## src/rtl/timer_multi_ch.sv

```systemverilog
// Multi-channel APB timer: NUM_CH up/down counters with per-channel reload, prescaler,
// sticky overflow/underflow flags and masked level interrupts.
module timer_multi_ch #(
    parameter int NUM_CH    = 2,
    parameter int CNT_WIDTH = 16
) (
    input  logic              pclk,
    input  logic              presetn,
    input  logic              psel,
    input  logic              penable,
    input  logic              pwrite,
    input  logic [7:0]        paddr,
    input  logic [7:0]        pwdata,
    output logic [7:0]        prdata,
    output logic              pready,
    output logic              pslverr,
    output logic [NUM_CH-1:0] irq
);
    localparam int NB = CNT_WIDTH / 8;
    // Byte 0 of a CNT read is always live, so the snapshot only holds the upper bytes.
    localparam int SW = (CNT_WIDTH > 8) ? CNT_WIDTH : 16;

    logic [CNT_WIDTH-1:0] tdr  [NUM_CH];
    logic [CNT_WIDTH-1:0] cnt  [NUM_CH];
    logic [SW-9:0]        snap [NUM_CH];
    logic [7:0]           pre  [NUM_CH];
    logic [2:0]           cks  [NUM_CH];
    logic [NUM_CH-1:0]    load, arl, dn, en, ovf, udf, ovf_ie, udf_ie;
    logic [NUM_CH-1:0]    hit, tcr_wr, tsr_wr, tick, ovf_set, udf_set;

    logic [3:0] ch_sel;
    logic [3:0] off;
    logic       off_ok, err, acc, wr_ok, rd_ok;

    assign ch_sel  = paddr[7:4];
    assign off     = paddr[3:0];
    assign acc     = psel & penable;
    assign wr_ok   = acc & pwrite & ~err;
    assign rd_ok   = acc & ~pwrite & ~err;
    assign pready  = 1'b1;
    assign pslverr = acc & err;

    always_comb begin
        off_ok = 1'b0;
        case (off)
            4'h0, 4'h1, 4'h2, 4'h3: off_ok = (int'(off) < NB);
            4'h4, 4'h5, 4'h6:       off_ok = 1'b1;
            4'h8, 4'h9, 4'hA, 4'hB: off_ok = ((int'(off) - 8) < NB);
            default:                off_ok = 1'b0;
        endcase
        err = (int'(ch_sel) >= NUM_CH) | ~off_ok;
    end

    always_comb begin
        hit     = '0;
        tcr_wr  = '0;
        tsr_wr  = '0;
        tick    = '0;
        ovf_set = '0;
        udf_set = '0;
        irq     = '0;
        for (int c = 0; c < NUM_CH; c++) begin
            hit[c]     = (ch_sel == 4'(c));
            tcr_wr[c]  = wr_ok & hit[c] & (off == 4'h4);
            tsr_wr[c]  = wr_ok & hit[c] & (off == 4'h5);
            tick[c]    = en[c] & ~load[c] & ({1'b0, pre[c]} == ((9'd2 << cks[c]) - 9'd1));
            ovf_set[c] = tick[c] & ~dn[c] & (cnt[c] == '1);
            udf_set[c] = tick[c] & dn[c] & (cnt[c] == '0);
            irq[c]     = (ovf[c] & ovf_ie[c]) | (udf[c] & udf_ie[c]);
        end
    end

    always_ff @(posedge pclk or negedge presetn) begin
        if (!presetn) begin
            for (int c = 0; c < NUM_CH; c++) begin
                tdr[c]  <= '0;
                cnt[c]  <= '0;
                snap[c] <= '0;
                pre[c]  <= '0;
                cks[c]  <= '0;
            end
            load   <= '0;
            arl    <= '0;
            dn     <= '0;
            en     <= '0;
            ovf    <= '0;
            udf    <= '0;
            ovf_ie <= '0;
            udf_ie <= '0;
        end else begin
            for (int c = 0; c < NUM_CH; c++) begin
                if (wr_ok && hit[c]) begin
                    for (int b = 0; b < NB; b++) begin
                        if (off == 4'(b)) tdr[c][8*b +: 8] <= pwdata;
                    end
                    case (off)
                        4'h4: begin
                            load[c] <= pwdata[7];
                            arl[c]  <= pwdata[6];
                            dn[c]   <= pwdata[5];
                            en[c]   <= pwdata[4];
                            cks[c]  <= pwdata[2:0];
                        end
                        4'h6: begin
                            ovf_ie[c] <= pwdata[0];
                            udf_ie[c] <= pwdata[1];
                        end
                        default: ;
                    endcase
                end

                if (tcr_wr[c] || !en[c] || load[c] || tick[c]) pre[c] <= '0;
                else                                           pre[c] <= pre[c] + 8'd1;

                if (load[c]) begin
                    cnt[c] <= tdr[c];
                end else if (tick[c]) begin
                    if (!dn[c]) cnt[c] <= ovf_set[c] ? (arl[c] ? tdr[c] : '0) : cnt[c] + CNT_WIDTH'(1);
                    else        cnt[c] <= udf_set[c] ? (arl[c] ? tdr[c] : '1) : cnt[c] - CNT_WIDTH'(1);
                end

                // A set on the same edge as a write-one-to-clear wins.
                ovf[c] <= ovf_set[c] | (ovf[c] & ~(tsr_wr[c] & pwdata[0]));
                udf[c] <= udf_set[c] | (udf[c] & ~(tsr_wr[c] & pwdata[1]));

                if (rd_ok && hit[c] && off == 4'h8) snap[c] <= (SW-8)'(SW'(cnt[c]) >> 8);
            end
        end
    end

    always_comb begin
        prdata = '0;
        for (int c = 0; c < NUM_CH; c++) begin
            if (rd_ok && hit[c]) begin
                for (int b = 0; b < NB; b++) begin
                    if (off == 4'(b)) prdata = tdr[c][8*b +: 8];
                end
                for (int b = 1; b < NB; b++) begin
                    if (off == 4'(8 + b)) prdata = snap[c][8*(b-1) +: 8];
                end
                case (off)
                    4'h4:    prdata = {load[c], arl[c], dn[c], en[c], 1'b0, cks[c]};
                    4'h5:    prdata = {6'b0, udf[c], ovf[c]};
                    4'h6:    prdata = {6'b0, udf_ie[c], ovf_ie[c]};
                    4'h8:    prdata = cnt[c][7:0];
                    default: ;
                endcase
            end
        end
    end
endmodule
```

## config.mk

```make
export PLATFORM = ihp-sg13g2
export DESIGN_NAME = timer_multi_ch
export DESIGN_NICKNAME = d
export VERILOG_FILES = /design/src/rtl/timer_multi_ch.sv
export SDC_FILE = /design/constraint.sdc
export NUM_CORES = 1
export LEC_CHECK = 0
export ABC_AREA = 1
export BUFFER_PORTS_ARGS = -buffer_cell sg13g2_buf_2
export CORE_UTILIZATION = 40
export DETAILED_ROUTE_END_ITERATION = 16
export GPL_ROUTABILITY_DRIVEN = 0
export PLACE_DENSITY = 0.52
export SETUP_SLACK_MARGIN = 0.5
export SLEW_MARGIN = 25
export SYNTH_ARGS = -nofsm -noshare
export SYNTH_HDL_FRONTEND = slang
export SYNTH_SLANG_ARGS = --single-unit
```

## constraint.sdc

```tcl
create_clock -name pclk -period 2.1 [get_ports pclk]
set_input_delay 0.105 -clock pclk [delete_from_list [all_inputs] [get_ports pclk]]
set_output_delay 0.105 -clock pclk [all_outputs]
set_load 0.01 [all_outputs]
```

; ---- Word-level counts from Yosys, hierarchy flattened
; Cells that the tools add are included.
[op_classes]
mux = 27
shift = 2
addsub = 9
reduce_logical = 31
eq_ne = 15
n_lt_le_gt_ge = 3
n_bitwise = 54
[op_table]
columns = op, n
row1 = $mux W16, 14
row2 = $mux W8, 10
row3 = $pmux W8 S4, 2
row4 = $and A1 B1 Y1, 36
row5 = $add A16 B1 Y16 const B, 2
row6 = $eq A16 B16 Y1 const B, 2
row7 = $logic_not A16 Y1, 2
row8 = $sub A16 B1 Y16 const B, 2
row9 = $eq A8 B9 Y1, 2
row10 = $shl A2 B3 Y9 const A, 2
row11 = $sub A9 B1 Y9 const B, 2
row12 = $add A8 B1 Y8 const B, 2
row13 = $eq A4 B4 Y1 const B, 4
row14 = $reduce_and A2 Y1, 8
row15 = $eq A4 B3 Y1 const B, 3
row16 = $not A1 Y1, 11
row17 = $eq A4 B1 Y1 const B, 2
row18 = $eq A4 B2 Y1 const B, 2
row19 = $logic_not A4 Y1, 2
row20 = $reduce_or A4 Y1, 2
row21 = $or A1 B1 Y1, 7
row22 = $logic_and A1 B1 Y1, 6
row23 = $logic_or A1 B1 Y1, 6
row24 = $lt A5 B3 Y1 const B, 1
row25 = other kinds (7), 9
[totals]
regBits = 118
wordCells = 167

; ---- Logic depth before layout (Yosys ltp)
; Gate-level depths: netlist (run 1).
[depth]
ltp_word = 14
ltp_mapped = 17
depth_no_buf = 14

; ---- Worst setup path after synthesis (run 1)
; No wires, ideal clock.
[synth_timing]
path_kind = reg-to-reg
startpoint = register cnt[0] (netlist name)
endpoint = register cnt[14] (netlist name)
arrival_time_ns = 1.702
setup_time_ns = 0.120
path_buffers = 3
slack_ns = 0.278
stages_incl_launch_ff = 16
cell_sequence = dfrbpq_1 -> buf_8 -> nor2_2 -> nand4_1 -> nor3_2 -> nand4_1 -> nor3_2 -> nand3_1 -> buf_4 -> nor3_2 -> buf_8 -> nand4_1 -> nand2_1 -> nand2_2 -> nand2_2 -> nand2_2
[synth_between]
elab_chain_cells = 6
elab_cells_between_ends = 11
classes_between = add/sub (2) / eq/ne (1) / mux (5) / bitwise (2) / reduce/logical (1)
[synth_lines]
columns = element, line
row1 = "start, declared", 24  ; logic [CNT_WIDTH-1:0] cnt [NUM_CH];
row2 = "start signal, assigned by index", 116  ; cnt[c] <= tdr[c];
row3 = "start signal, assigned by index", 118  ; if (!dn[c]) cnt[c] <= ovf_set[c] ? (arl[c] ? tdr[c] : '0) : cnt[c] + CNT_WIDTH'(1);
row4 = "start signal, assigned by index", 119  ; else cnt[c] <= udf_set[c] ? (arl[c] ? tdr[c] : '1) : cnt[c] - CNT_WIDTH'(1);
row5 = branches (longest 3 deep; another with $add A16 B1 Y16), --
row6 = $mux W16 (*), 118
row7 = $mux W16 (*), 117  ; end else if (tick[c]) begin
row8 = $mux W16 (*), 115  ; if (load[c]) begin
; Every way passes the cells marked *. The select of a mux whose other input is x is not followed.
; A chain may end at the register's enable or synchronous reset.

; ---- Worst setup path in the final report (run 1)
; Same ends and word-level chain as after synthesis.

==> impl_metrics.csv, run 1 <==
group,metric,value,unit
status,status,"complete, but fails checks",
status,violations,"fanout limit",
layout,area_growth,24.92,%
layout,final_nets,1416,
worst_setup_path,reg2reg_depth,17,
route,num_vias,8578,
global_route,antenna_found_initial,0,
global_route,grt_first_pass_wirelength,58.41,mm
global_route,grt_max_degree,17,
sta,max_slew_margin,89.16,%
hold_path,min_delay_path_depth,3,
floorplanning,nWellTaps,0,
route,metal3_length,19.00,mm
route,wl_per_cell,27.62,um
layout,diodes,0,
global_route,grt_pass1_vias,8619,
floorplanning,io_pins,33,
power,fin_total_pwr,6.483,mW
yosys,ys_warn_count,1,
route,drt_iter0_markers,468,
clock_network,clock-sinks,118,
worst_setup_path,critPathCaptureType,"register",
layout,final_cell_mix,"nand2_1, buf_1, inv_1",
power,powerDensity,359.5,nW/um^2
sta,skew,0.006677,ns
clock_network,cts.path.max_buffers,3,
yosys,synth_area_per_cell,12.82,sq um
sta,timing.setup.tns,0,ns
place,io_buffers,31,
sta,tightest_slew,0.2718,ns
sta,setup_viol,0,
route,vias_per_cell,6.114,
route,routed_wirelength,38.76,mm
floorplanning,die_w,225.0,um
worst_setup_path,worstReg2RegStart,"cnt[0]$_DFFE_PN0P_",
route,drt-metal2-wl,18.14,mm
floorplanning,die_height,225.0,um
layout,final_common_cell,"nand2_1",
clock_network,path_clk_slew,0.03,ns
hold_path,hp-class,"input pin to register",
worst_setup_path,cp.arrival,2.14,ns
layout,multi_input_area,7444,sq um
sta,rsz0062_at_grt,"true",
hold_path,min-delay-start,"pwdata[3]",
worst_setup_path,r2r_end,"cnt[14]$_DFFE_PN0P_",
clock_network,root_buffer,"buf_8",
yosys,synth_cells,1126,
place,place_inst,1201,
floorplanning,start_util,41.11,%
yosys,synth-seq-cells,118,
route,drt_first_pass_iters,4,
yosys,ys_seq_area_share,40.04,%
worst_setup_path,crit_required,2.35,ns
floorplanning,die-area,50620,sq um
worst_setup_path,r2r_setup_slack,0.22,ns
place,place_hpwl,27.83,mm
route,drc,0,
layout,stdcell_count,1403,
worst_setup_path,cp-start-kind,"register",
layout,seq_area,5808,sq um
worst_setup_path,cp_max_fo,3,
power,peakVddDrop,27.15,mV
clock_network,htree_levels,5,
hold_path,hold_end,"tdr[19]$_DFFE_PN0P_",
floorplanning,core,35120,sq um
global_route,track_usage,10.05,%
yosys,synth_nets,1147,
sta,fanout_violations,1,
place,postPlaceCellArea,14830,sq um
floorplanning,fp-row-count,49,
layout,layout-drive-gt1-share,17.82,%
clock_network,cts_buffers,49,
clock_network,clk_latency,0.37,ns
power,p_leak,1153,nW
sta,hold_viol_final,0,
sta,drv_slew,0,
yosys,syn_area,14440,sq um
clock_network,cts_tree,"done",
route,top_layer,"Metal5",
route,ant_nets,0,
flow_run,drv_cap,0,
sta,fmax,0.5310,GHz
global_route,overflow,0,
sta,fin_crit,1.883,ns
yosys,yosysUniqueCellTypes,31,
worst_setup_path,worstSetupPathType,"register to register",
layout,fill_cells,2142,
route,metal4_length,1.560,mm
sta,timing.final.crit_share,89.68,%
layout,design_area,18040,sq um
==> final cells by class <==
cell class                 instances  share of cell area, %
clock buffer                      49                  8.340
clock inverter                    10                 0.3018
inverter                         133                  4.376
multi-input combinational        808                  41.28
sequential                       118                  32.20
tie                                1                0.04024
timing repair buffer             284                  13.46
==> report_power, final <==
part / switching (mW) / internal [mW] / total (mW)
sequential: 0.00774 / 3.05 / 3.05
combinational: 0.124 / 0.0658 / 0.190
clock: 0.967 / 2.27 / 3.24
==> routing by layer <==
layer | up-vias | global-route usage [%]
Metal2 | 3978 | 22.57
Metal3 | 241 | 17.87
Metal1 | 4355 | -
Metal5 | - | 0
Metal4 | 4 | 0.1813
==> state kept, by name, indices dropped and copies added, names as in the netlist <==
| signal | cells |
|---|---|
| tdr | 32 |
| ovf_ie | 2 |
| pre | 16 |
| load | 2 |
| udf | 2 |
| en | 2 |
| dn | 2 |
| cks | 6 |
| arl | 2 |
| udf_ie | 2 |
| ovf | 2 |
| cnt | 32 |
| snap | 16 |
==> synth_stat cells <==
master / count / share of area, %
tiehi: 1 / 0.050
buf_8: 11 / 1.8
nand4_1: 41 / 3.1
a21o_1: 4 / 0.35
inv_4: 2 / 0.15
nand2b_1: 24 / 1.5
nand2_2: 10 / 0.75
nor2_1: 81 / 4.1
and3_1: 2 / 0.18
dfrbpq_1: 118 / 40
o21ai_1: 109 / 6.9
and2_1: 5 / 0.31
nor2_2: 3 / 0.23
nor3_1: 19 / 1.2
buf_2: 6 / 0.38
a22oi_1: 44 / 3.3
inv_1: 128 / 4.8
nand2_1: 286 / 14
xor2_1: 1 / 0.10
nor2b_2: 2 / 0.18
buf_1: 40 / 2.0
buf_4: 9 / 0.90
xnor2_1: 20 / 2.0
a221oi_1: 11 / 1.1
nand3_1: 26 / 1.6
nor2b_1: 16 / 1.0
nor3_2: 12 / 1.4
a21oi_1: 85 / 5.3
inv_2: 3 / 0.15
mux2_1: 3 / 0.38
nand3b_1: 4 / 0.35
==> timing repair <==
item / CTS / global route
gates resized for setup: 49 / 87
hold buffers: 2 / 0
hold endpoints to repair: 3 / 0
pin swaps: 27 / 56
setup buffers: 110 / 31
endpoints found under the setup margin: 53 / 60
==> worst max-delay path, cell delays in order, from the launching register on <==
cell and delay [ns]:
dfrbpq_2 0.20, nand3_1 0.15, nor3_2 0.11, nand4_1 0.18, nor3_2 0.15, nand4_1 0.22
buf_1 0.12, buf_1 0.07, buf_2 0.09, buf_8 0.08, inv_1 0.03, a21oi_1 0.05
nor2_1 0.07, nand2b_1 0.09, nand2_2 0.06, nand2_2 0.04, nand2_2 0.04, nand2_2 0.03
==> metrics by stage <==
step / worst slack [ns] / utilization [%] / hold slack [ns]
final: 0.2166 / 51.36 / 0.01807
after global routing: 0.1071 / 51.36 / 0.01785
after CTS: 0.3648 / 49.65 / 0.01666
after detailed placement: 0.1253 / 42.23 / 0.2828
after global placement: 0.1855 / 42.23 / 0.2799
after floorplan: 0.2782 / - / 0.2020
==> kinds of logic (layout without fill, tap and decap cells) <==
logic type | Yosys count | in the layout | synth area share, %
other | 1 | 1 | 0.05028
AO/OA/AOI/OAI | 253 | 253 | 16.96
AND/OR/NAND/NOR | 531 | 531 | 30.24
flip-flops | 118 | 118 | 40.04
multiplexers | 3 | 3 | 0.3771
buffers and inverters | 199 | 476 | 10.22
XOR/XNOR | 21 | 21 | 2.112
==> worst max-delay path by stage <==
stage                                    from                   to  cells after the start
after floorplan            cnt[0]$_DFFE_PN0P_  cnt[14]$_DFFE_PN0P_                     15
after global placement    cnt[16]$_DFFE_PN0P_  cnt[18]$_DFFE_PN0P_                     13
after detailed placement  cnt[16]$_DFFE_PN0P_  cnt[26]$_DFFE_PN0P_                     13
after CTS                  cnt[0]$_DFFE_PN0P_   cnt[1]$_DFFE_PN0P_                     14
after global routing       cnt[2]$_DFFE_PN0P_  cnt[14]$_DFFE_PN0P_                     17
final                      cnt[0]$_DFFE_PN0P_  cnt[14]$_DFFE_PN0P_                     17
Note: power is estimated with default switching activity, not from simulation.
==> inputs of run 2 (changes only) <==
--- a/config.mk
+++ b/config.mk
@@ -10,8 +10,9 @@
 export CORE_UTILIZATION = 40
 export DETAILED_ROUTE_END_ITERATION = 16
 export GPL_ROUTABILITY_DRIVEN = 0
+export MAX_ROUTING_LAYER = Metal4
 export PLACE_DENSITY = 0.52
-export SETUP_SLACK_MARGIN = 0.5
+export SETUP_SLACK_MARGIN = 0.1
 export SLEW_MARGIN = 25
 export SYNTH_ARGS = -nofsm -noshare
 export SYNTH_HDL_FRONTEND = slang
==> impl_metrics.csv, run 2 (synthesis gave the netlist of run 1 again) <==
group,metric,value,unit
status,status,"complete, but fails checks",
status,violations,"fanout limit",
route,wl_per_cell,28.19,um
layout,multi_input_area,7196,sq um
sta,fin_crit,1.862,ns
layout,final_nets,1287,
floorplanning,core,35120,sq um
floorplanning,die_height,225.0,um
power,switching_power,1.059,mW
worst_setup_path,crit_required,2.34,ns
clock_network,cts_buffers,49,
route,metal3_length,18.39,mm
worst_setup_path,path_delay_family,"simple AND/OR/NAND/NOR gates",
power,p_clk_share,49.9,%
power,seqPwrFrac,47.5,%
global_route,overflow,0,
global_route,track_usage,13.21,%
clock_network,htree_levels,5,
hold_path,hp-class,"input pin to register",
floorplanning,start_util,41.11,%
floorplanning,nWellTaps,0,
sta,fmax,0.5371,GHz
worst_setup_path,cp_max_fo,7,
route,drt-metal2-wl,16.76,mm
sta,skew,0.006066,ns
place,place_hpwl,27.92,mm
layout,design_area,16540,sq um
floorplanning,die_w,225.0,um
layout,diodes,0,
sta,tightest_slew,0.4703,ns
layout,reg_top3,"cnt (32), tdr (32)",
clock_network,clk_latency,0.37,ns
layout,area_growth,14.54,%
route,drt_iter0_markers,386,
worst_setup_path,crit_top_cell,"nor3_2",
floorplanning,die-area,50620,sq um
power,p_sw_share,16.49,%
power,p_leak,1228,nW
sta,fin_ws,0.2381,ns
power,peakVddDrop,13.51,mV
place,pre_cts_ws,0.1112,ns
clock_network,cts_tree,"done",
layout,final_common_cell,"nand2_1",
clock_network,cts.path.max_buffers,3,
sta,rsz0062_at_grt,"false",
route,drc,0,
sta,fanout_violations,1,
worst_setup_path,cp.buffers_inverters,2,
worst_setup_path,cp_slowest_cell,"dfrbpq_1",
sta,timing.final.crit_share,88.66,%
global_route,grt_first_pass_wirelength,55.47,mm
route,metal4_length,759,um
sta,timing.setup.tns,0,ns
power,powerDensity,388.6,nW/um^2
global_route,grt_pass1_vias,8278,
place,io_buffers,31,
clock_network,path_clk_slew,0.03,ns
route,num_vias,7923,
clock_network,clock-sinks,118,
sta,max_slew_margin,81.25,%
layout,layout-drive-gt1-share,10.75,%
worst_setup_path,critPathCaptureType,"register",
route,ant_nets,0,
floorplanning,io_pins,33,
power,cell_internal_pwr,5.365,mW
floorplanning,fp-row-count,49,
worst_setup_path,cp-start-kind,"register",
layout,fill_cells,2214,
sta,setup_viol,0,
route,vias_per_cell,6.219,
global_route,grt_max_degree,17,
layout,seq_area,5788,sq um
worst_setup_path,cp.arrival,2.11,ns
clock_network,root_buffer,"buf_8",
route,routed_wirelength,35.91,mm
global_route,antenna_found_initial,0,
layout,final_cell_mix,"nand2_1, inv_1, dfrbpq_1",
route,drt_first_pass_iters,5,
sta,drv_slew,0,
worst_setup_path,crit_path_max_incr_delay,0.22,ns
place,postPlaceCellArea,14810,sq um
power,power_frac_comb,2.6,%
worst_setup_path,cp_cell_sequence,"inv_2, nor3_2, nand4_1, nor3_2, nand4_1, nor3_2, nand2_1, nor2b_2, buf_2, nand2_1, a21oi_1, nor2b_1, a21oi_1",
flow_run,drv_cap,0,
sta,hold_viol_final,0,
worst_setup_path,worstSetupPathType,"register to register",
run 2: changes by cell type in the layout (fill, tap and decap cells not counted), moves of 10 or more:
cell	change
a21oi_1	+19
a21oi_2	-19
buf_1	-97
buf_2	-14
buf_8	-10
dfrbpq_1	+11
dfrbpq_2	-11
inv_1	+13
nand2_1	+31
nand2_2	-31
run 2: repair_timing:
item,CTS,global route
hold endpoints to repair,2,0
resized for setup,0,14
endpoints found under the setup margin,2,29
hold buffers,1,0
pin swaps,0,13
setup buffers,1,14
run 2: tightest hold or removal path: stages:
cell	delay (ns)
buf_2	0.06
inv_1	0.12
o21ai_1	0.09
run 2: layout make-up:
cell class,count,area share (%)
Tie cell,1,0.04389
Inverter,133,4.499
Clock inverter,10,0.3292
Timing Repair Buffer,155,7.516
Sequential cell,118,35.00
Multi-Input combinational cell,808,43.52
Clock buffer,49,9.096
run 2: worst paths after layout:
check                                     start                    to  slack [ns]  cells after the start
min in group asynchronous               presetn   tdr[27]$_DFFE_PN0P_        0.15                      2
hold reg to reg            snap[11]$_DFFE_PN0P_  snap[11]$_DFFE_PN0P_        0.29                      2
setup reg to reg            cnt[19]$_DFFE_PN0P_   cnt[22]$_DFFE_PN0P_        0.24                     13
hold / removal                        pwdata[3]   tdr[19]$_DFFE_PN0P_        0.04                      3
max in group asynchronous               presetn   cnt[17]$_DFFE_PN0P_        1.48                      4
setup / recovery            cnt[19]$_DFFE_PN0P_   cnt[22]$_DFFE_PN0P_        0.24                     13
run 2: through the flow:
step | cells | power, mW | hold WS [ns] | utilization [%]
floorplan | 1126 | 3.140 | 0.2020 | -
global placement | 1199 | 3.233 | 0.2811 | 42.18
detailed placement | 1199 | 3.232 | 0.2857 | 42.18
CTS | 1260 | 6.437 | 0.02567 | 46.68
global route | 1274 | 6.591 | 0.03861 | 47.09
finish | 1274 | 6.426 | 0.03967 | 47.09
run 2: per-layer routing:
layer / vias to the layer above / track usage, % / share of wire [%]
Metal4: 0 / 0.06042 / 2.1
Metal2: 3697 / 20.75 / 47
Metal1: 4097 / - / -
Metal5: - / - / 0
Metal3: 129 / 17.57 / 51
run 2: power groups by stage:
stage	Clock [mW]	Sequential, mW	Combinational (mW)
after floorplan	0	3.07	0.0662
after global placement	0	3.08	0.157
after detailed placement	0	3.08	0.156
after CTS	3.23	3.05	0.158
after global routing	3.36	3.05	0.183
final	3.21	3.05	0.166
==> inputs of run 3 (changes only) <==
--- a/config.mk
+++ b/config.mk
@@ -6,7 +6,7 @@
 export NUM_CORES = 1
 export LEC_CHECK = 0
 export ABC_AREA = 1
-export BUFFER_PORTS_ARGS = -buffer_cell sg13g2_buf_2
+export BUFFER_PORTS_ARGS = -buffer_cell sg13g2_buf_4
 export CORE_UTILIZATION = 40
 export DETAILED_ROUTE_END_ITERATION = 16
 export GPL_ROUTABILITY_DRIVEN = 0
==> impl_metrics.csv, run 3 (synthesis gave the netlist of run 1 again) <==
group,metric,value,unit
layout,fill_cells,2208,
sta,timing.setup.tns,0,ns
floorplanning,die_height,225.0,um
sta,max_slew_margin,89.24,%
route,ant_nets,0,
hold_path,hp-class,"input pin to register",
sta,fanout_violations,1,
clock_network,cts_tree,"done",
floorplanning,die-area,50620,sq um
floorplanning,die_w,225.0,um
route,wl_per_cell,27.88,um
layout,postLayoutCoreUtil,47.70,%
global_route,grt_max_degree,17,
power,p_leak,1221,nW
layout,diodes,0,
place,io_buffers,31,
layout,final_cell_mix,"nand2_1, inv_1, dfrbpq_1",
worst_setup_path,cp_max_fo,5,
global_route,track_usage,12.87,%
layout,area_growth,16.02,%
clock_network,clk_latency,0.38,ns
clock_network,clock-sinks,118,
global_route,grt_pass1_vias,8040,
flow_run,drv_cap,0,
sta,hold_viol_final,0,
sta,tightest_slew,0.2699,ns
sta,setup_viol,0,
power,peakVddDrop,41.54,mV
worst_setup_path,cp-start-kind,"register",
route,routed_wirelength,35.57,mm
route,drt_iter0_markers,318,
worst_setup_path,critPathCaptureType,"register",
global_route,antenna_found_initial,0,
power,powerDensity,384.3,nW/um^2
layout,multi_input_area,7185,sq um
route,drc,0,
layout,reg_top3,"cnt (32), tdr (32)",
clock_network,cts_buffers,49,
clock_network,cts.path.max_buffers,3,
floorplanning,start_util,41.11,%
power,p_sw_share,16.52,%
global_route,grt_first_pass_wirelength,54.24,mm
worst_setup_path,cp.arrival,2.13,ns
sta,drv_slew,0,
floorplanning,io_pins,33,
worst_setup_path,worstSetupPathType,"register to register",
sta,fin_crit,1.878,ns
floorplanning,nWellTaps,0,
layout,layout-drive-gt1-share,10.50,%
global_route,overflow,0,
layout,final_common_cell,"nand2_1",
status,status,"complete, but fails checks",
power,switching_power,1.063,mW
sta,timing.final.crit_share,89.41,%
power,cell_internal_pwr,5.372,mW
route,vias_per_cell,6.199,
layout,final_nets,1289,
worst_setup_path,crit_required,2.35,ns
clock_network,root_buffer,"buf_8",
place,place_hpwl,27.32,mm
route,num_vias,7910,
sta,skew,0.02727,ns
floorplanning,fp-row-count,49,
power,power_frac_comb,2.6,%
power,p_clk_share,50.0,%
clock_network,htree_levels,5,
layout,seq_area,5784,sq um
sta,rsz0062_at_grt,"true",
status,violations,"fanout limit",
sta,fmax,0.5326,GHz
floorplanning,core,35120,sq um
clock_network,path_clk_slew,0.02,ns
route,drt_first_pass_iters,4,
power,seqPwrFrac,47.4,%
[run 3: layout make-up]
type,count,share of cell area [%]
multi-input combinational,808,42.89
sequential,118,34.53
clock buffer,49,8.980
timing repair buffer,157,8.806
inverter,133,4.419
clock inverter,10,0.3250
tie,1,0.04333
[run 3: repair_timing]
item / 4_1_cts / 5_1_grt
endpoints found under the hold margin: 2 / 4
setup buffers: 0 / 17
endpoints found under the setup margin: 0 / 24
gates resized for setup: 0 / 10
hold buffers: 1 / 1
[run 3: stage by stage]
| stage | power, mW | area [sq um] | setup WS, ns | hold slack (ns) | cells |
|---|---|---|---|---|---|
| 6_report | 6.437 | 16750 | 0.2223 | 0.05706 | 1276 |
| 4_1_cts | 6.443 | 16570 | 0.1002 | 0.03504 | 1258 |
| 5_1_grt | 6.587 | 16750 | 0.05877 | 0.02579 | 1276 |
| 2_1_floorplan | 3.140 | 14440 | 0.2782 | 0.2020 | 1126 |
| 3_3_place_gp | 3.238 | 15000 | 0.1836 | 0.2830 | 1198 |
| 3_5_place_dp | 3.237 | 15000 | 0.1231 | 0.2823 | 1198 |
[run 3: power groups by stage]
| stage | Clock (mW) | Combinational (mW) | Sequential [mW] |
|---|---|---|---|
| 6_report | 3.22 | 0.166 | 3.05 |
| 2_1_floorplan | 0 | 0.0662 | 3.07 |
| 3_3_place_gp | 0 | 0.162 | 3.08 |
| 3_5_place_dp | 0 | 0.161 | 3.08 |
| 4_1_cts | 3.23 | 0.163 | 3.05 |
| 5_1_grt | 3.35 | 0.182 | 3.05 |
[run 3: routing by layer]
metal   routed length, um  track usage, %  up-vias
Metal5                  0               -        -
Metal3              18050           16.96      121
Metal1                  -               -     4095
Metal4                619               0        0
Metal2              16900           20.47     3694
[run 3: final timing paths]
kind,end,slack [ns],from,depth (start not counted)
worst min register to register,snap[2]$_DFFE_PN0P_,0.29,snap[2]$_DFFE_PN0P_,2
worst max register to register,cnt[16]$_DFFE_PN0P_,0.22,cnt[16]$_DFFE_PN0P_,13
worst max-delay path,cnt[16]$_DFFE_PN0P_,0.22,cnt[16]$_DFFE_PN0P_,13
max in group asynchronous,snap[4]$_DFFE_PN0P_,1.55,presetn,3
worst min-delay path,cks[0]$_DFFE_PN0P_,0.06,pwdata[0],3
min in group asynchronous,tdr[14]$_DFFE_PN0P_,0.15,presetn,2
[run 3: critical path: stages (launching register included)]
cell	delay, ns
dfrbpq_2	0.22
nand2_2	0.07
nor3_2	0.11
nand4_1	0.13
buf_2	0.12
nor3_2	0.13
nand4_1	0.12
buf_2	0.12
nor3_2	0.10
buf_1	0.15
nand3_1	0.17
o21ai_1	0.13
nand2_1	0.07
o21ai_1	0.10
